[config.mk]
export PLATFORM = ihp-sg13g2
export DESIGN_NAME = quantdeser
export DESIGN_NICKNAME = d
export VERILOG_FILES = /design/src/rtl/quantdeser_pkg.sv /design/src/rtl/quantdeser_fifo.sv /design/src/rtl/quantdeser.sv
export SDC_FILE = /design/constraint.sdc
export NUM_CORES = 1
export LEC_CHECK = 0
export ABC_AREA = 1
export BUFFER_PORTS_ARGS = -buffer_cell sg13g2_buf_2
export CAP_MARGIN = 5
export CORE_ASPECT_RATIO = 0.8
export CORE_UTILIZATION = 50
export CTS_BUF_LIST = sg13g2_buf_4 sg13g2_buf_8
export DETAILED_ROUTE_END_ITERATION = 8
export HOLD_SLACK_MARGIN = 0.03
export PLACE_DENSITY_LB_ADDON = 0.1
export SKIP_CTS_REPAIR_TIMING = 1
export SYNTH_ARGS = -nofsm -noshare
export SYNTH_HDL_FRONTEND = slang
export SYNTH_SLANG_ARGS = --single-unit
[constraint.sdc]
create_clock -name clk -period 2.5 [get_ports clk]
set_clock_uncertainty 0.2 [all_clocks]
set_input_delay 0.5 -clock clk [delete_from_list [all_inputs] [get_ports clk]]
set_output_delay 0.5 -clock clk [all_outputs]
set_load 0.005 [all_outputs]
[src/rtl/quantdeser_pkg.sv]
// Shared definitions for the quantizer deserializer: FSM state encoding and
// the default output precision shared with the serializer.
package quantdeser_pkg;

    localparam int QD_BDOUTMAX = 32;

    typedef enum logic {
        QD_IDLE  = 1'b0,
        QD_SHIFT = 1'b1
    } qd_state_e;

endpackage

[src/rtl/quantdeser_fifo.sv]
// Small synchronous FIFO with a first-word-fall-through head. The head is
// forced to zero while empty so the consumer never sees stale storage.
module quantdeser_fifo #(
    parameter int WIDTH = 32,
    parameter int DEPTH = 2
) (
    input  logic             clk,
    input  logic             clr,
    input  logic             push,
    input  logic             pop,
    input  logic [WIDTH-1:0] wdata,
    output logic [WIDTH-1:0] head,
    output logic             full,
    output logic             empty
);

    localparam int AW = $clog2(DEPTH);

    logic [WIDTH-1:0] mem [DEPTH];
    logic [AW-1:0]    wrPtr;
    logic [AW-1:0]    rdPtr;
    logic [AW:0]      count;
    logic             doPush;
    logic             doPop;

    assign full   = (count == (AW+1)'(DEPTH));
    assign empty  = (count == '0);
    assign doPop  = pop && !empty;
    // A pop in the same cycle frees the slot, so a push into a full FIFO still lands.
    assign doPush = push && (!full || doPop);
    assign head   = empty ? '0 : mem[rdPtr];

    always_ff @(posedge clk) begin
        if (doPush) begin
            mem[wrPtr] <= wdata;
        end
    end

    always_ff @(posedge clk) begin
        if (clr) begin
            wrPtr <= '0;
            rdPtr <= '0;
            count <= '0;
        end else begin
            if (doPush) begin
                wrPtr <= wrPtr + AW'(1);
            end
            if (doPop) begin
                rdPtr <= rdPtr + AW'(1);
            end
            case ({doPush, doPop})
                2'b10:   count <= count + (AW+1)'(1);
                2'b01:   count <= count - (AW+1)'(1);
                default: count <= count;
            endcase
        end
    end

endmodule

[src/rtl/quantdeser.sv]
// Bit-serial deserializer: captures an MSB-first stream after each start,
// right-aligns and sign/zero-extends it, and queues the word for writeback.
module quantdeser
    import quantdeser_pkg::*;
#(
    parameter int BDOUTMAX = QD_BDOUTMAX,
    parameter int DEPTH    = 2,
    localparam int MAXBDOP = $clog2(BDOUTMAX)
) (
    input  logic                clk,
    input  logic                clr,
    input  logic [MAXBDOP-1:0]  bdout,
    input  logic                sext,
    input  logic                start,
    input  logic                din,
    output logic [BDOUTMAX-1:0] dout,
    output logic                dout_valid,
    input  logic                dout_ready,
    output logic                busy,
    output logic                ovf
);

    qd_state_e           state;
    logic [MAXBDOP-1:0]  len;
    logic [MAXBDOP-1:0]  cnt;
    logic                sx;
    logic [BDOUTMAX-1:0] acc;
    logic [BDOUTMAX-1:0] nextAcc;
    logic [BDOUTMAX-1:0] pushWord;
    logic                pushNow;
    logic                popNow;
    logic                fifoFull;
    logic                fifoEmpty;

    assign pushNow    = (state == QD_SHIFT) && (cnt == '0);
    assign popNow     = dout_valid && dout_ready;
    assign dout_valid = !fifoEmpty;

    // The final bit is folded in here so the push needs no extra cycle.
    always_comb begin
        nextAcc  = {acc[BDOUTMAX-2:0], din};
        pushWord = '0;
        for (int i = 0; i < BDOUTMAX; i++) begin
            if (i <= int'(len)) begin
                pushWord[i] = nextAcc[i];
            end else begin
                pushWord[i] = sx & nextAcc[len];
            end
        end
    end

    always_ff @(posedge clk) begin
        if (clr) begin
            state <= QD_IDLE;
            busy  <= 1'b0;
            len   <= '0;
            sx    <= 1'b0;
            cnt   <= '0;
            acc   <= '0;
            ovf   <= 1'b0;
        end else begin
            case (state)
                QD_IDLE: begin
                    if (start) begin
                        len   <= bdout;
                        sx    <= sext;
                        cnt   <= bdout;
                        acc   <= '0;
                        state <= QD_SHIFT;
                        busy  <= 1'b1;
                    end
                end
                QD_SHIFT: begin
                    acc <= nextAcc;
                    if (cnt != '0) begin
                        cnt <= cnt - MAXBDOP'(1);
                    end else begin
                        state <= QD_IDLE;
                        busy  <= 1'b0;
                    end
                end
                default: begin
                    state <= QD_IDLE;
                    busy  <= 1'b0;
                end
            endcase
            if (pushNow && fifoFull && !popNow) begin
                ovf <= 1'b1;
            end
        end
    end

    quantdeser_fifo #(
        .WIDTH (BDOUTMAX),
        .DEPTH (DEPTH)
    ) u_fifo (
        .clk   (clk),
        .clr   (clr),
        .push  (pushNow),
        .pop   (popNow),
        .wdata (pushWord),
        .head  (dout),
        .full  (fifoFull),
        .empty (fifoEmpty)
    );

endmodule

### After elaboration in Yosys (flattened, before gate mapping)

Memory sizes are Yosys's and may differ from the RTL's. A register that Yosys moved wholly into a read port is not among the register bits.
Cells that the tools add are included.

* input port bits: 11
* latch bits: 0
* memories kept: 1
* bits in writable memories: 64
* flip-flop bits (word level): 49
* output and inout bits: 35
* word-level logic and storage cells: 123
* ROM bits: 0

* $add $sub $neg: 5
* mux-type cells: 50
* reductions and logical operators: 17
* bitwise gates (word level): 2
* $mul: 0
* eq/ne operators: 6
* $lt $le $gt $ge: 32
* div/mod/pow operators: 0
* shifts and indexed selects: 0

Memory list
* u_fifo.mem: words 2, width 32, read ports 1, clocked after Yosys merged registers in 1, write ports 1, line quantdeser_fifo.sv:19 `logic [WIDTH-1:0] mem [DEPTH];`

Operators with widths (number)
* <= comparator 5 bit, first input constant: 16
* one-hot mux 31 bit (2 select lines): 1
* <= comparator 4 x 5 -> 1 bit, first input constant: 8
* 2-to-1 mux 1 bit: 40
* 2-to-1 mux 32 bit: 1
* 2-to-1 mux 31 bit: 1
* <= comparator 3 x 5 -> 1 bit, first input constant: 4
* <= comparator 2 x 5 -> 1 bit, first input constant: 2
* 2-to-1 mux 5 bit: 2
* one-hot mux 5 bit (2 select lines): 1
* logical AND 1 bit: 6
* < comparator 5 x 6 -> 1 bit, second input constant: 1
* AND reduction 2 bit: 3
* binary-select mux 1 bit (select 5 bit): 1
* <= comparator 1 x 5 -> 1 bit, first input constant: 1
* logical NOT 5 bit: 1
* nonzero test 5 bit: 1
* subtractor 5 x 1 -> 5 bit, second input constant: 1
* == test 2 bit, second input constant: 2
* inequality test 2 bit, second input constant: 2
* one-hot mux 1 bit (2 select lines): 2
* one-hot mux 2 bit (2 select lines): 1
* logical NOT 1 bit: 3
* adder 1 bit, second input constant: 2
* other kinds (9): 9

### Longest topological paths before layout

Gate-level depths: netlist of run 1.

* word-level depth: 8
* depth in mapped cells: 14
* depth with buffers taken out: 11

### Modules after synthesis

A second synthesis of run 1 with hierarchy kept.

* cells, all modules: 759
* area, all modules: 11005.0 µm²

By module, submodules not included
* quantdeser_fifo: cells each 382, times used 1, area each 6031.1 µm², sequential area each 3380.2 µm²
* quantdeser: cells each 377, times used 1, area each 4973.9 µm², sequential area each 2204.5 µm²

### Worst setup path after synthesis of run 1

Ideal clock, no wire load.

* path type: in2reg
* start point: input din
* end point: memory u_fifo.mem[0][24]
* path buffers: 2
* setup time: 0.117 ns
* stages: 12
* data required time: 2.183 ns
* path slack: 1.033 ns
* arrival time: 1.151 ns
* cell sequence: nor2_1 > nor2_1 > nand2_1 > a21oi_1 > nor2_1 > nand2_1 > nand3_1 > buf_4 > buf_8 > nand2_1 > nand3_1 > nand2_1

* longest elaborated chain between the ends: 4

Ends and longest elaborated chain
* from (decl): line quantdeser.sv:15 `input logic din,`
* binary-select mux 1 bit (select 5 bit): line quantdeser.sv:47 `pushWord[i] = sx & nextAcc[len];`
* 2-to-1 mux 1 bit (implied by the code): line quantdeser.sv:47
* AND 1 bit: line quantdeser.sv:47
* 2-to-1 mux 1 bit: line quantdeser.sv:44 `if (i <= int'(len)) begin`
* to (decl): line quantdeser_fifo.sv:19

No other way between the ends. The select of a mux whose other input is x is not followed.

### Final worst setup path of run 1

* start point: register u_fifo.count[1]
* end point: output dout[7]

* longest elaborated chain between the ends: 2

Ends and longest elaborated chain
* from (decl): line quantdeser_fifo.sv:22 `logic [AW:0] count;`
* from (signal assigned): line quantdeser_fifo.sv:52 `2'b10: count <= count + (AW+1)'(1);`
* from (signal assigned): line quantdeser_fifo.sv:53 `2'b01: count <= count - (AW+1)'(1);`
* from (signal assigned): line quantdeser_fifo.sv:54 `default: count <= count;`
* logical NOT 2 bit: line quantdeser_fifo.sv:27 `assign empty = (count == '0);`
* 2-to-1 mux 32 bit: line quantdeser_fifo.sv:31 `assign head = empty ? '0 : mem[rdPtr];`
* to (decl): line quantdeser.sv:16 `output logic [BDOUTMAX-1:0] dout,`

No other way between the ends.

==> Flow_metrics.wiki, run 1 <==
{| class="wikitable"
! Metric !! Value
|-
| Number of buffers on the longest clock path || 3
|-
| Leak pwr || just under 600 nW
|-
| Number of antenna violations at the first check in global routing || 0
|-
| Wire length after detailed routing || 23200 µm
|-
| Clock edge transition at the registers on the reported setup and hold paths || 0.02 ns
|-
| Final critical-path share of the clock period || 85.0%
|-
| Overall fraction of global-route tracks in use || under 10%
|-
| Number of cell rows || 35
|-
| Setup TNS Final || 0 ns
|-
| Kind of path behind the tightest hold check || register to register
|-
| Share of cells above drive strength 1 || 10.8%
|-
| Cell internal pwr || between 4 and 5 mW
|-
| Buffering stage count on the worst path with inverters included || 4
|-
| Count of state elements after synthesis || 114
|-
| Relative max-transition margin || 87.7%
|-
| Worst vdd ir || 13.4 mV
|-
| Tapcells inserted || 0
|-
| Root cell of the clock tree || sg13g2_buf_8
|-
| WP data required || 1.80 ns
|-
| Sequential-to-total area share from yosys stat || 48.3%
|-
| Kind of launch point of the worst setup path || register
|-
| Vias per inst || 5.38
|-
| Average wire per standard cell || ~22 µm
|-
| Number of input and output port buffers inserted || 45
|-
| Run status || complete, but fails checks
|-
| Antenna cell count || 0
|-
| Clock net sink count || 114
|-
| Busiest layer in global routing || Metal2
|-
| Top cell by count, worst path || sg13g2_buf_2
|-
| Number of global-route vias before repair || roughly 6100
|-
| Sequential cell fraction of total power || a little over half
|-
| CP max stage cell || sg13g2_buf_1
|-
| Least-Margin Pin Slew || 0.307 ns
|-
| Starting Density || 51.6%
|-
| Count of yosys warnings during synthesis || 1
|-
| Placer Congestion || roughly 0.46
|-
| Clock latency reported for the late side of the worst-skew pair || 0.30 ns
|-
| Pwr dens || 421 mW/mm²
|-
| Combined area of all synthesized cells || 0.0116 mm²
|-
| Number of max-capacitance violations reported || 0
|-
| Critical path's largest stage delay || 0.23 ns
|-
| Critical path class || register to output pin
|-
| Layout filler cell count || 1293
|-
| Violations in the final reports || max-fanout violations
|-
| Proportion of total power due to net switching || 20.5%
|-
| Cells after synthesis || 825
|-
| Metal4 GRT Util || 0.0908%
|-
| Highest-count cells in the layout ignoring fill and taps || sg13g2_nand2_1, sg13g2_dfrbpq_1, sg13g2_tiehi, sg13g2_inv_1, sg13g2_nand3_1
|-
| Pin count of the biggest net entering global routing || 17
|-
| Horizontal die dimension || 205 µm
|-
| Final hold violation count || 0
|-
| Synth area leader || sg13g2_dfrbpq_1
|-
| Psw || 1.19 mW
|-
| Number of distinct library cell variants in the gate-level netlist after synthesis || 29
|-
| Total gr overflow || 0
|-
| Average size of a mapped cell || 14.0 µm²
|-
| Number of standard cells in the final layout excluding fillers || 1059
|-
| Area share of the largest cell type after synthesis || 48.3%
|-
| Worst-path maximum fanout || 8
|-
| Fraction of Metal2 tracks used by global routing || 21.6%
|-
| Min Clock Period, post-route || 2.13 ns
|-
| DRT antenna net count || 0
|-
| Flip-flop and latch area || roughly 0.0056 mm²
|-
| Dominant cells by area after synthesis || sg13g2_dfrbpq_1, sg13g2_nand2_1, sg13g2_nand3_1
|-
| Endpoint class of the critical path || output pin
|-
| Max-slew violation count || 0
|-
| Final setup viols || 0
|-
| Detailed-placement wirelength estimate || approximately 18000 µm
|-
| Max Fclk || around 470 MHz
|-
| Cell-by-cell listing of the critical path || nor2_1, inv_1, buf_2, buf_1, o21ai_1, a21oi_1, buf_2
|-
| Area occupied by multi-input gates || 0.00460 mm²
|-
| Critical path's top delay family || buffers and inverters
|-
| Data arrival time of the critical path || 1.43 ns
|-
| Final worst hold slack || 0.0825 ns
|-
| Clock tree from TritonCTS || done
|-
| Number of buffers added by the clock tree synthesis step || between 40 and 50
|-
| Vert. Die Dim || 171 µm
|-
| Core area || between 0.02 and 0.025 mm²
|-
| Count of placed standard cells including taps || 996
|-
| Setup repair after global routing missed its margin || no
|-
| Drc violations || 0
|-
| Fraction of power consumed by the clock network || 36.6%
|-
| Metal3 capacity usage during global routing || 15.4%
|-
| Count of TritonRoute iterations in the first routing pass || 4
|-
| Wire length of the first global-routing pass || 37100 µm
|-
| Total power after layout || 5.78 mW
|-
| CTS H-tree depth || 5
|-
| Signed area change from the synthesized netlist to the final layout || 18.8%
|-
| Number of max-fanout violations in the final report || 1
|-
| Number of DRC markers in iteration 0 || around 250
|-
| Die footprint || around 0.035 mm²
|-
| Most common cell after layout, fill and taps aside || sg13g2_nand2_1
|-
| Number of top-level design ports || 46
|-
| Routed via count || 5699
|-
| Gate power share || 10.6%
|-
| Final layout net count || 1058
|}
## cell usage after synthesis
library cell and number:
sg13g2_nor3_1 8, sg13g2_buf_8 22, sg13g2_mux2_1 1, sg13g2_xnor2_1 1
sg13g2_inv_2 5, sg13g2_a221oi_1 1, sg13g2_or2_1 1, sg13g2_nand3_1 77
sg13g2_buf_4 4, sg13g2_nand2_1 223, sg13g2_nand2_2 2, sg13g2_inv_8 1
sg13g2_nand2b_1 12, sg13g2_nor2b_1 3, sg13g2_a21o_1 1, sg13g2_nand2b_2 1
sg13g2_buf_1 22, sg13g2_and2_1 1, sg13g2_inv_1 95, sg13g2_a21oi_1 63
sg13g2_nor2_1 72, sg13g2_a22oi_1 33, sg13g2_dfrbpq_1 114, sg13g2_o21ai_1 50
sg13g2_inv_4 3, sg13g2_nor2_2 4, sg13g2_nand3b_1 1, sg13g2_buf_2 3
sg13g2_tiehi 1
## power by group through the flow
stage                     sequential, mW  clock [mW]  combinational [mW]
after floorplan                     3.02           0               0.490
after CTS                           3.05        2.13               0.610
after detailed placement            3.06           0               0.603
after global placement              3.06           0               0.584
final                               3.05        2.12               0.613
after global routing                3.07        2.24               0.702
## per-layer routing
| layer | wire length [µm] | up-vias |
|---|---|---|
| Metal3 | 10800 | 82 |
| Metal4 | 421 | 2 |
| Metal2 | 12000 | 2545 |
| Metal1 | - | 3070 |
| Metal5 | 8 | - |
## flip-flops by register name, indices dropped and copies added (netlist names), named ones only
name	count
ovf	1
len	5
u_fifo.wrPtr	1
busy	1
state	1
acc	31
sx	1
u_fifo.count	2
cnt	5
u_fifo.rdPtr	1
u_fifo.mem	64
## layout make-up
type | instances | share of cell area (%)
Multi-Input combinational cell | 555 | 33.5
Tie cell | 114 | 6.03
Inverter | 104 | 4.40
Sequential cell | 114 | 40.7
Clock buffer | 49 | 8.42
Timing Repair Buffer | 109 | 6.41
Clock inverter | 14 | 0.555
## path summary, 6_finish.rpt
path	start	cells after the start	end	slack [ns]
max	u_fifo.count[1]$_SDFFE_PP0P_	7	dout[7]	0.37
min	u_fifo.rdPtr$_SDFFE_PP0P_	1	register	0.08
max reg2reg	len[0]$_SDFFE_PP0P_	14	u_fifo.mem[1][10]$_DFFE_PP_	0.43
min reg2reg	u_fifo.rdPtr$_SDFFE_PP0P_	1	register	0.08
## logic make-up after synthesis
family | share of synthesized area, %
DFF | 48.3
buffers and inverters | 11.8
muxes | 0.157
and+or+nand+nor | 27.3
AOI/OAI and AO/OA | 12.2
xor gates and xnor gates | 0.126
other | 0.0628
## per-stage QoR
step           util (%)  instance area (µm²)  setup WS (ns)
4_1_cts            61.3                13700          0.350
3_5_place_dp       55.8                12500          0.434
5_1_grt            61.3                13700          0.211
2_1_floorplan         -                12400           1.03
3_3_place_gp       55.8                12500          0.543
6_report           61.3                13700          0.374
(Power assumes the default switching activity.)
==> inputs of run 2 (changes only) <==
Settings changed: CELL_PAD_IN_SITES_DETAIL_PLACEMENT set to 1, CELL_PAD_IN_SITES_GLOBAL_PLACEMENT set to 1, REMOVE_ABC_BUFFERS set to 1.
==> run 2 against run 1 <==
- the flow still finishes with violations (max-fanout violations)
- sequential share of layout area is 0.054 points lower
- worst hold slack better by 0.0020 ns
- critical path depth stayed put
- routed wire length is 11% higher
- clock power hardly changed
- highest routed layer is now Metal4
==> Flow_metrics.wiki, run 2 (same netlist as run 1, synthesis figures left out) <==
{| class="wikitable"
! Metric !! Value
|-
| Setup repair after global routing missed its margin || no (unchanged)
|-
| Pin count of the biggest net entering global routing || 17 (unchanged)
|-
| Wire length after detailed routing || 25800 µm (was 23200 µm)
|-
| Cell-by-cell listing of the critical path || nor2_1, inv_1, buf_2, buf_1, o21ai_1, a21oi_1, buf_2 (unchanged)
|-
| Registers with the most flip-flops || u_fifo.mem: 64 flops, acc: 31 flops (unchanged)
|-
| Endpoint class of the critical path || output pin (unchanged)
|-
| Kind of launch point of the worst setup path || register (unchanged)
|-
| Detailed-placement wirelength estimate || 19600 µm (was 17800 µm)
|-
| Setup TNS Final || 0 ns (unchanged)
|-
| DRT antenna net count || 0 (unchanged)
|-
| Number of buffers on the longest clock path || 3 (unchanged)
|-
| Worst reg2reg path depth || 14 (unchanged)
|-
| Share of cells above drive strength 1 || 11.0% (was 10.8%)
|-
| Most common cell after layout, fill and taps aside || sg13g2_nand2_1 (unchanged)
|-
| Register name with the most flops || u_fifo.mem (unchanged)
|-
| Horizontal die dimension || 205 µm (unchanged)
|-
| Number of cell rows || 35 (unchanged)
|-
| WP data required || 1.80 ns (about the same)
|-
| Average wire per standard cell || 24.4 µm (was 21.9 µm)
|-
| Top cell by count, worst path || sg13g2_buf_2 (unchanged)
|-
| Number of input and output port buffers inserted || 45 (unchanged)
|-
| Final worst hold slack || 0.0845 ns (was 0.0825 ns)
|-
| Final hold violation count || 0 (unchanged)
|-
| Number of buffers added by the clock tree synthesis step || 49 (unchanged)
|-
| Leak pwr || 488 nW (was 594 nW)
|-
| Min Clock Period, post-route || 2.11 ns (was 2.13 ns)
|-
| Vias per inst || 5.54 (was 5.38)
|-
| Tapcells inserted || 0 (unchanged)
|-
| Number of max-capacitance violations reported || 0 (unchanged)
|-
| Count of TritonRoute iterations in the first routing pass || 4 (unchanged)
|-
| Critical path class || register to output pin (unchanged)
|-
| Antenna cell count || 0 (unchanged)
|-
| Placer Congestion || 0.481 (was 0.455)
|-
| Terminus of the critical flop-to-flop path || u_fifo.mem[0][18]$_DFFE_PP_ (was u_fifo.mem[1][10]$_DFFE_PP_)
|-
| Critical path's largest stage delay || 0.21 ns (was 0.23 ns)
|-
| Drc violations || 0 (unchanged)
|-
| Highest-count cells in the layout ignoring fill and taps || sg13g2_nand2_1, sg13g2_dfrbpq_1, sg13g2_tiehi, sg13g2_inv_1, sg13g2_nand3_1 (unchanged)
|-
| Final setup viols || 0 (unchanged)
|-
| Relative max-transition margin || 88.9% (was 87.7%)
|-
| Clock tree from TritonCTS || done (unchanged)
|-
| Vert. Die Dim || 171 µm (unchanged)
|-
| Overall fraction of global-route tracks in use || 10.2% (was 9.09%)
|-
| Total power after layout || 5.82 mW (was 5.78 mW)
|-
| Total gr overflow || 0 (unchanged)
|-
| Die footprint || 0.0351 mm² (unchanged)
|-
| Starting Density || 51.6% (unchanged)
|-
| Max Fclk || 474 MHz (was 470 MHz)
|-
| Critical Path Source || u_fifo.count[0]$_SDFFE_PP0P_ (was u_fifo.count[1]$_SDFFE_PP0P_)
|-
| Clock net sink count || 114 (unchanged)
|-
| CTS H-tree depth || 5 (unchanged)
|-
| CP max stage cell || sg13g2_dfrbpq_1 (was sg13g2_buf_1)
|-
| Violations in the final reports || max-fanout violations (unchanged)
|-
| Clock latency reported for the late side of the worst-skew pair || 0.30 ns (about the same)
|-
| Wire length of the first global-routing pass || 41700 µm (was 37100 µm)
|-
| Worst-path maximum fanout || 8 (unchanged)
|-
| Routed via count || 5868 (was 5699)
|-
| Signed area change from the synthesized netlist to the final layout || 18.9% (was 18.8%)
|-
| Max reg flops || 64 (unchanged)
|-
| Smallest setup slack after layout || 0.388 ns (was 0.374 ns)
|-
| Number of DRC markers in iteration 0 || 264 (was 249)
|-
| Least-Margin Pin Slew || 0.278 ns (was 0.307 ns)
|-
| Final critical-path share of the clock period || 84.5% (was 85.0%)
|-
| Root cell of the clock tree || sg13g2_buf_8 (unchanged)
|-
| Number of max-fanout violations in the final report || 1 (unchanged)
|-
| Pwr dens || 423 mW/mm² (was 421 mW/mm²)
|-
| Final layout net count || 1059 (was 1058)
|-
| Critical path capture point || dout[13] (was dout[7])
|-
| Number of global-route vias before repair || 6424 (was 6068)
|-
| Data arrival time of the critical path || 1.41 ns (was 1.43 ns)
|-
| Worst reg-to-reg setup slack || 0.41 ns (was 0.43 ns)
|-
| Run status || complete, but fails checks (unchanged)
|-
| Core area || 0.0224 mm² (unchanged)
|-
| Max-slew violation count || 0 (unchanged)
|-
| Number of antenna violations at the first check in global routing || 0 (unchanged)
|-
| Clock edge transition at the registers on the reported setup and hold paths || 0.02 ns (about the same)
|-
| Pre-CTS setup slack || 0.463 ns (was 0.434 ns)
|-
| R2R Path Start || len[0]$_SDFFE_PP0P_ (unchanged)
|-
| Kind of path behind the tightest hold check || register to register (unchanged)
|-
| Number of top-level design ports || 46 (unchanged)
|-
| Worst vdd ir || 16.7 mV (was 13.4 mV)
|}
## run 2: per-layer routing
| layer | global-route usage (%) | wire [µm] | vias to the layer above |
|---|---|---|---|
| Metal4 | 0.169 | 531 | 0 |
| Metal5 | 0 | 0 | - |
| Metal3 | 16.1 | 11300 | 84 |
| Metal2 | 25.8 | 14000 | 2709 |
| Metal1 | - | - | 3075 |
## run 2: worst min-delay path by stage
stage | start | to | slack (ns) | cells past startpoint
2_1_floorplan | u_fifo.rdPtr$_SDFFE_PP0P_ | register | 0.06 | 1
3_3_place_gp | u_fifo.rdPtr$_SDFFE_PP0P_ | register | 0.07 | 1
3_5_place_dp | u_fifo.rdPtr$_SDFFE_PP0P_ | register | 0.08 | 1
4_1_cts | u_fifo.rdPtr$_SDFFE_PP0P_ | register | 0.09 | 1
5_1_grt | u_fifo.rdPtr$_SDFFE_PP0P_ | register | 0.10 | 1
6_report | u_fifo.rdPtr$_SDFFE_PP0P_ | register | 0.08 | 1
## run 2: final cells by class
cell class / count / area (µm²)
clock buffers: 49 / 1160
clock inverters: 14 / 76.2
fillers: 1629 / 8670
inverters: 104 / 604
multi-input cells: 555 / 4600
flip-flops and latches: 114 / 5580
tie cells: 114 / 827
repair buffers: 110 / 898
## run 2: critical path: cells and delay by family (launching register included)
| kind | cells | cell delay [ns] |
|---|---|---|
| buf+inv | 4 | 0.65 |
| flops | 1 | 0.21 |
| compound gates | 2 | 0.18 |
| simple gates | 1 | 0.06 |
## run 2: where the power goes
group          internal, mW  switching [mW]
clock network          1.45           0.680
registers              2.92           0.122
logic                 0.226           0.419
total                  4.59            1.22
## run 2: metrics by stage
step | area, µm² | std cells | utilization, %
2_1_floorplan | 11600 | 887 | -
4_1_cts | 13700 | 1060 | 61.3
5_1_grt | 13700 | 1060 | 61.3
3_5_place_dp | 12500 | 997 | 55.8
6_report | 13700 | 1060 | 61.3
3_3_place_gp | 12500 | 997 | 55.8
==> inputs of run 3 (changes only) <==
Settings changed: CORE_UTILIZATION 50 to 48.
Clock period 2.5 ns to 2 ns, I/O delays scaled along.
==> run 3 against run 2 <==
- cell count rose by 0.57%
- the run still ends with max-fanout violations unresolved
- utilization fell by 2.5 points
- critical path depth up 6
==> Flow_metrics.wiki, run 3 (same netlist as run 1, synthesis figures left out) <==
{| class="wikitable"
! Metric !! Value
|-
| Run status || complete, but fails checks (unchanged)
|-
| Violations in the final reports || max-fanout violations (unchanged)
|-
| Clock tree from TritonCTS || done (unchanged)
|-
| Final hold violation count || 0 (unchanged)
|-
| Leak pwr || 563 nW (was 488 nW)
|-
| Layout filler cell count || 1679 (was 1629)
|-
| Post-route cell area || 0.0138 mm² (was 0.0137 mm²)
|-
| Overall fraction of global-route tracks in use || 10.0% (was 10.2%)
|-
| Routed via count || 5829 (was 5868)
|-
| Startpoint of the lowest-slack hold path || busy$_SDFFE_PP0P_ (was u_fifo.rdPtr$_SDFFE_PP0P_)
|-
| Worst-path maximum fanout || 8 (unchanged)
|-
| Endpoint class of the critical path || register (was output pin)
|-
| Vert. Die Dim || 174 µm (was 171 µm)
|-
| Number of cell rows || 36 (was 35)
|-
| Relative max-transition margin || 90.4% (was 88.9%)
|-
| Root cell of the clock tree || sg13g2_buf_8 (unchanged)
|-
| Placer Congestion || 0.481 (about the same)
|-
| Signed area change from the synthesized netlist to the final layout || 19.6% (was 18.9%)
|-
| Proportion of total power due to net switching || 21.2% (was 21.0%)
|-
| Number of max-fanout violations in the final report || 1 (unchanged)
|-
| Register name with the most flops || u_fifo.mem (unchanged)
|-
| Setup TNS Final || 0 ns (unchanged)
|-
| Psw || 1.55 mW (was 1.22 mW)
|-
| Worst vdd ir || 10.4 mV (was 16.7 mV)
|-
| Kind of launch point of the worst setup path || register (unchanged)
|-
| Pwr dens || 528 mW/mm² (was 423 mW/mm²)
|-
| Horizontal die dimension || 209 µm (was 205 µm)
|-
| Die footprint || 0.0362 mm² (was 0.0351 mm²)
|-
| Clock edge transition at the registers on the reported setup and hold paths || 0.02 ns (about the same)
|-
| Antenna cell count || 0 (unchanged)
|-
| Vias per inst || 5.47 (was 5.54)
|-
| Pin count of the biggest net entering global routing || 17 (unchanged)
|-
| Hold-critical path depth || 2 (was 1)
|-
| Number of input and output port buffers inserted || 45 (unchanged)
|-
| Count of placed standard cells including taps || 1003 (was 997)
|-
| Core area || 0.0235 mm² (was 0.0224 mm²)
|-
| Worst reg2reg path depth || 13 (was 14)
|-
| Total power after layout || 7.30 mW (was 5.82 mW)
|-
| Kind of path behind the tightest hold check || register to register (unchanged)
|-
| Number of antenna violations at the first check in global routing || 0 (unchanged)
|-
| Sequential cell fraction of total power || 52.2% (was 52.3%)
|-
| Drc violations || 0 (unchanged)
|-
| Terminus of the critical flop-to-flop path || u_fifo.mem[0][8]$_DFFE_PP_ (was u_fifo.mem[0][18]$_DFFE_PP_)
|-
| Final critical-path share of the clock period || 92.2%
|-
| Number of buffers on the longest clock path || 3 (unchanged)
|-
| Gate power share || 11.2% (was 11.1%)
|-
| Number of max-capacitance violations reported || 0 (unchanged)
|-
| Number of standard cells in the final layout excluding fillers || 1066 (was 1060)
|-
| Final setup viols || 0 (unchanged)
|-
| Final layout net count || 1065 (was 1059)
|-
| Number of top-level design ports || 46 (unchanged)
|-
| Most common cell after layout, fill and taps aside || sg13g2_nand2_1 (unchanged)
|-
| Placed Area || 0.0126 mm² (was 0.0125 mm²)
|-
| R2R Path Start || len[0]$_SDFFE_PP0P_ (unchanged)
|-
| DRT antenna net count || 0 (unchanged)
|-
| Starting Density || 49.2% (was 51.6%)
|-
| Cell internal pwr || 5.75 mW (was 4.59 mW)
|-
| Max reg flops || 64 (unchanged)
|-
| Number of buffers added by the clock tree synthesis step || 49 (unchanged)
|-
| Max-slew violation count || 0 (unchanged)
|-
| Min Clock Period, post-route || 1.84 ns
|-
| Total gr overflow || 0 (unchanged)
|-
| Registers with the most flip-flops || u_fifo.mem: 64 flops, acc: 31 flops (unchanged)
|-
| Data arrival time of the critical path || 1.82 ns (was 1.41 ns)
|-
| Clock latency reported for the late side of the worst-skew pair || 0.31 ns (was 0.30 ns)
|-
| Setup repair after global routing missed its margin || no (unchanged)
|-
| Number of DRC markers in iteration 0 || 292 (was 264)
|-
| CTS H-tree depth || 5 (unchanged)
|-
| Least-Margin Pin Slew || 0.242 ns (was 0.278 ns)
|-
| Fraction of power consumed by the clock network || 36.6% (about the same)
|-
| Detailed-placement wirelength estimate || 20100 µm (was 19600 µm)
|-
| Highest-count cells in the layout ignoring fill and taps || sg13g2_nand2_1, sg13g2_tiehi, sg13g2_dfrbpq_1, sg13g2_inv_1, sg13g2_nand3_1 (was sg13g2_nand2_1, sg13g2_dfrbpq_1, sg13g2_tiehi, sg13g2_inv_1, sg13g2_nand3_1)
|-
| Count of TritonRoute iterations in the first routing pass || 4 (unchanged)
|-
| Tapcells inserted || 0 (unchanged)
|-
| Share of cells above drive strength 1 || 11.5% (was 11.0%)
|-
| Number of global-route vias before repair || 6309 (was 6424)
|-
| Capture endpoint of the worst hold path || busy$_SDFFE_PP0P_
|-
| WP data required || 1.98 ns (was 1.80 ns)
|-
| Average wire per standard cell || 24.8 µm (was 24.4 µm)
|-
| Wire length after detailed routing || 26400 µm (was 25800 µm)
|-
| Pre-CTS setup slack || 0.167 ns (was 0.463 ns)
|-
| Smallest setup slack after layout || 0.156 ns (was 0.388 ns)
|-
| Max Fclk || 542 MHz
|-
| Wire length of the first global-routing pass || 42100 µm (was 41700 µm)
|-
| Worst reg-to-reg setup slack || 0.16 ns (was 0.41 ns)
|-
| Clock net sink count || 114 (unchanged)
|-
| Critical path class || register to register (was register to output pin)
|}
==> run 3: layout make-up <==
type | count | area, µm² | area share, %
sequential | 114 | 5590 | 40.4
multi-input combinational | 555 | 4600 | 33.3
clock buffer | 49 | 1160 | 8.36
timing repair buffer | 116 | 978 | 7.07
tie | 114 | 827 | 5.98
inverter | 104 | 606 | 4.38
clock inverter | 14 | 76.2 | 0.551
==> run 3: how the worst max path moves through the flow <==
stage | from | endpoint | slack [ns]
CTS | u_fifo.count[0]$_SDFFE_PP0P_ | dout[5] | 0.01
floorplan | state$_SDFF_PP0_ | cnt[3]$_SDFFE_PP0P_ | -0.008
detailed placement | len[0]$_SDFFE_PP0P_ | u_fifo.mem[0][8]$_DFFE_PP_ | 0.17
global route | len[0]$_SDFFE_PP0P_ | u_fifo.mem[0][4]$_DFFE_PP_ | 0.002
global placement | len[0]$_SDFFE_PP0P_ | u_fifo.mem[1][15]$_DFFE_PP_ | 0.23
finish | len[0]$_SDFFE_PP0P_ | u_fifo.mem[0][8]$_DFFE_PP_ | 0.16
==> run 3: through the flow <==
step | utilization [%] | hold slack, ns
floorplan | - | 0.0633
global placement | 53.6 | 0.0744
detailed placement | 53.6 | 0.0803
CTS | 58.8 | 0.0727
global route | 58.8 | 0.0686
finish | 58.8 | 0.0876
==> run 3: power by group through the flow <==
stage | clock, mW | combinational (mW) | sequential, mW
finish | 2.67 | 0.821 | 3.81
global route | 2.81 | 0.938 | 3.84
CTS | 2.68 | 0.822 | 3.81
global placement | 0 | 0.763 | 3.82
detailed placement | 0 | 0.811 | 3.83
floorplan | 0 | 0.481 | 3.80
==> run 3: per-layer routing <==
layer / routed length, µm / GRT usage, % / up-vias
Metal5: 0 / 0 / -
Metal4: 449 / 0.107 / 0
Metal3: 11500 / 15.7 / 78
Metal2: 14500 / 25.0 / 2658
Metal1: - / - / 3093
==> run 3: critical path: stages, from the launching register on <==
cell	delay [ns]
sg13g2_dfrbpq_1	0.25
sg13g2_inv_4	0.08
sg13g2_buf_1	0.17
sg13g2_nand2_1	0.08
sg13g2_nand3_1	0.05
sg13g2_a21oi_1	0.07
sg13g2_nor2_1	0.08
sg13g2_nand2_1	0.06
sg13g2_nand3_1	0.05
sg13g2_buf_1	0.15
sg13g2_buf_1	0.21
sg13g2_nand2_1	0.12
sg13g2_nand3_1	0.07
sg13g2_nand2_1	0.07
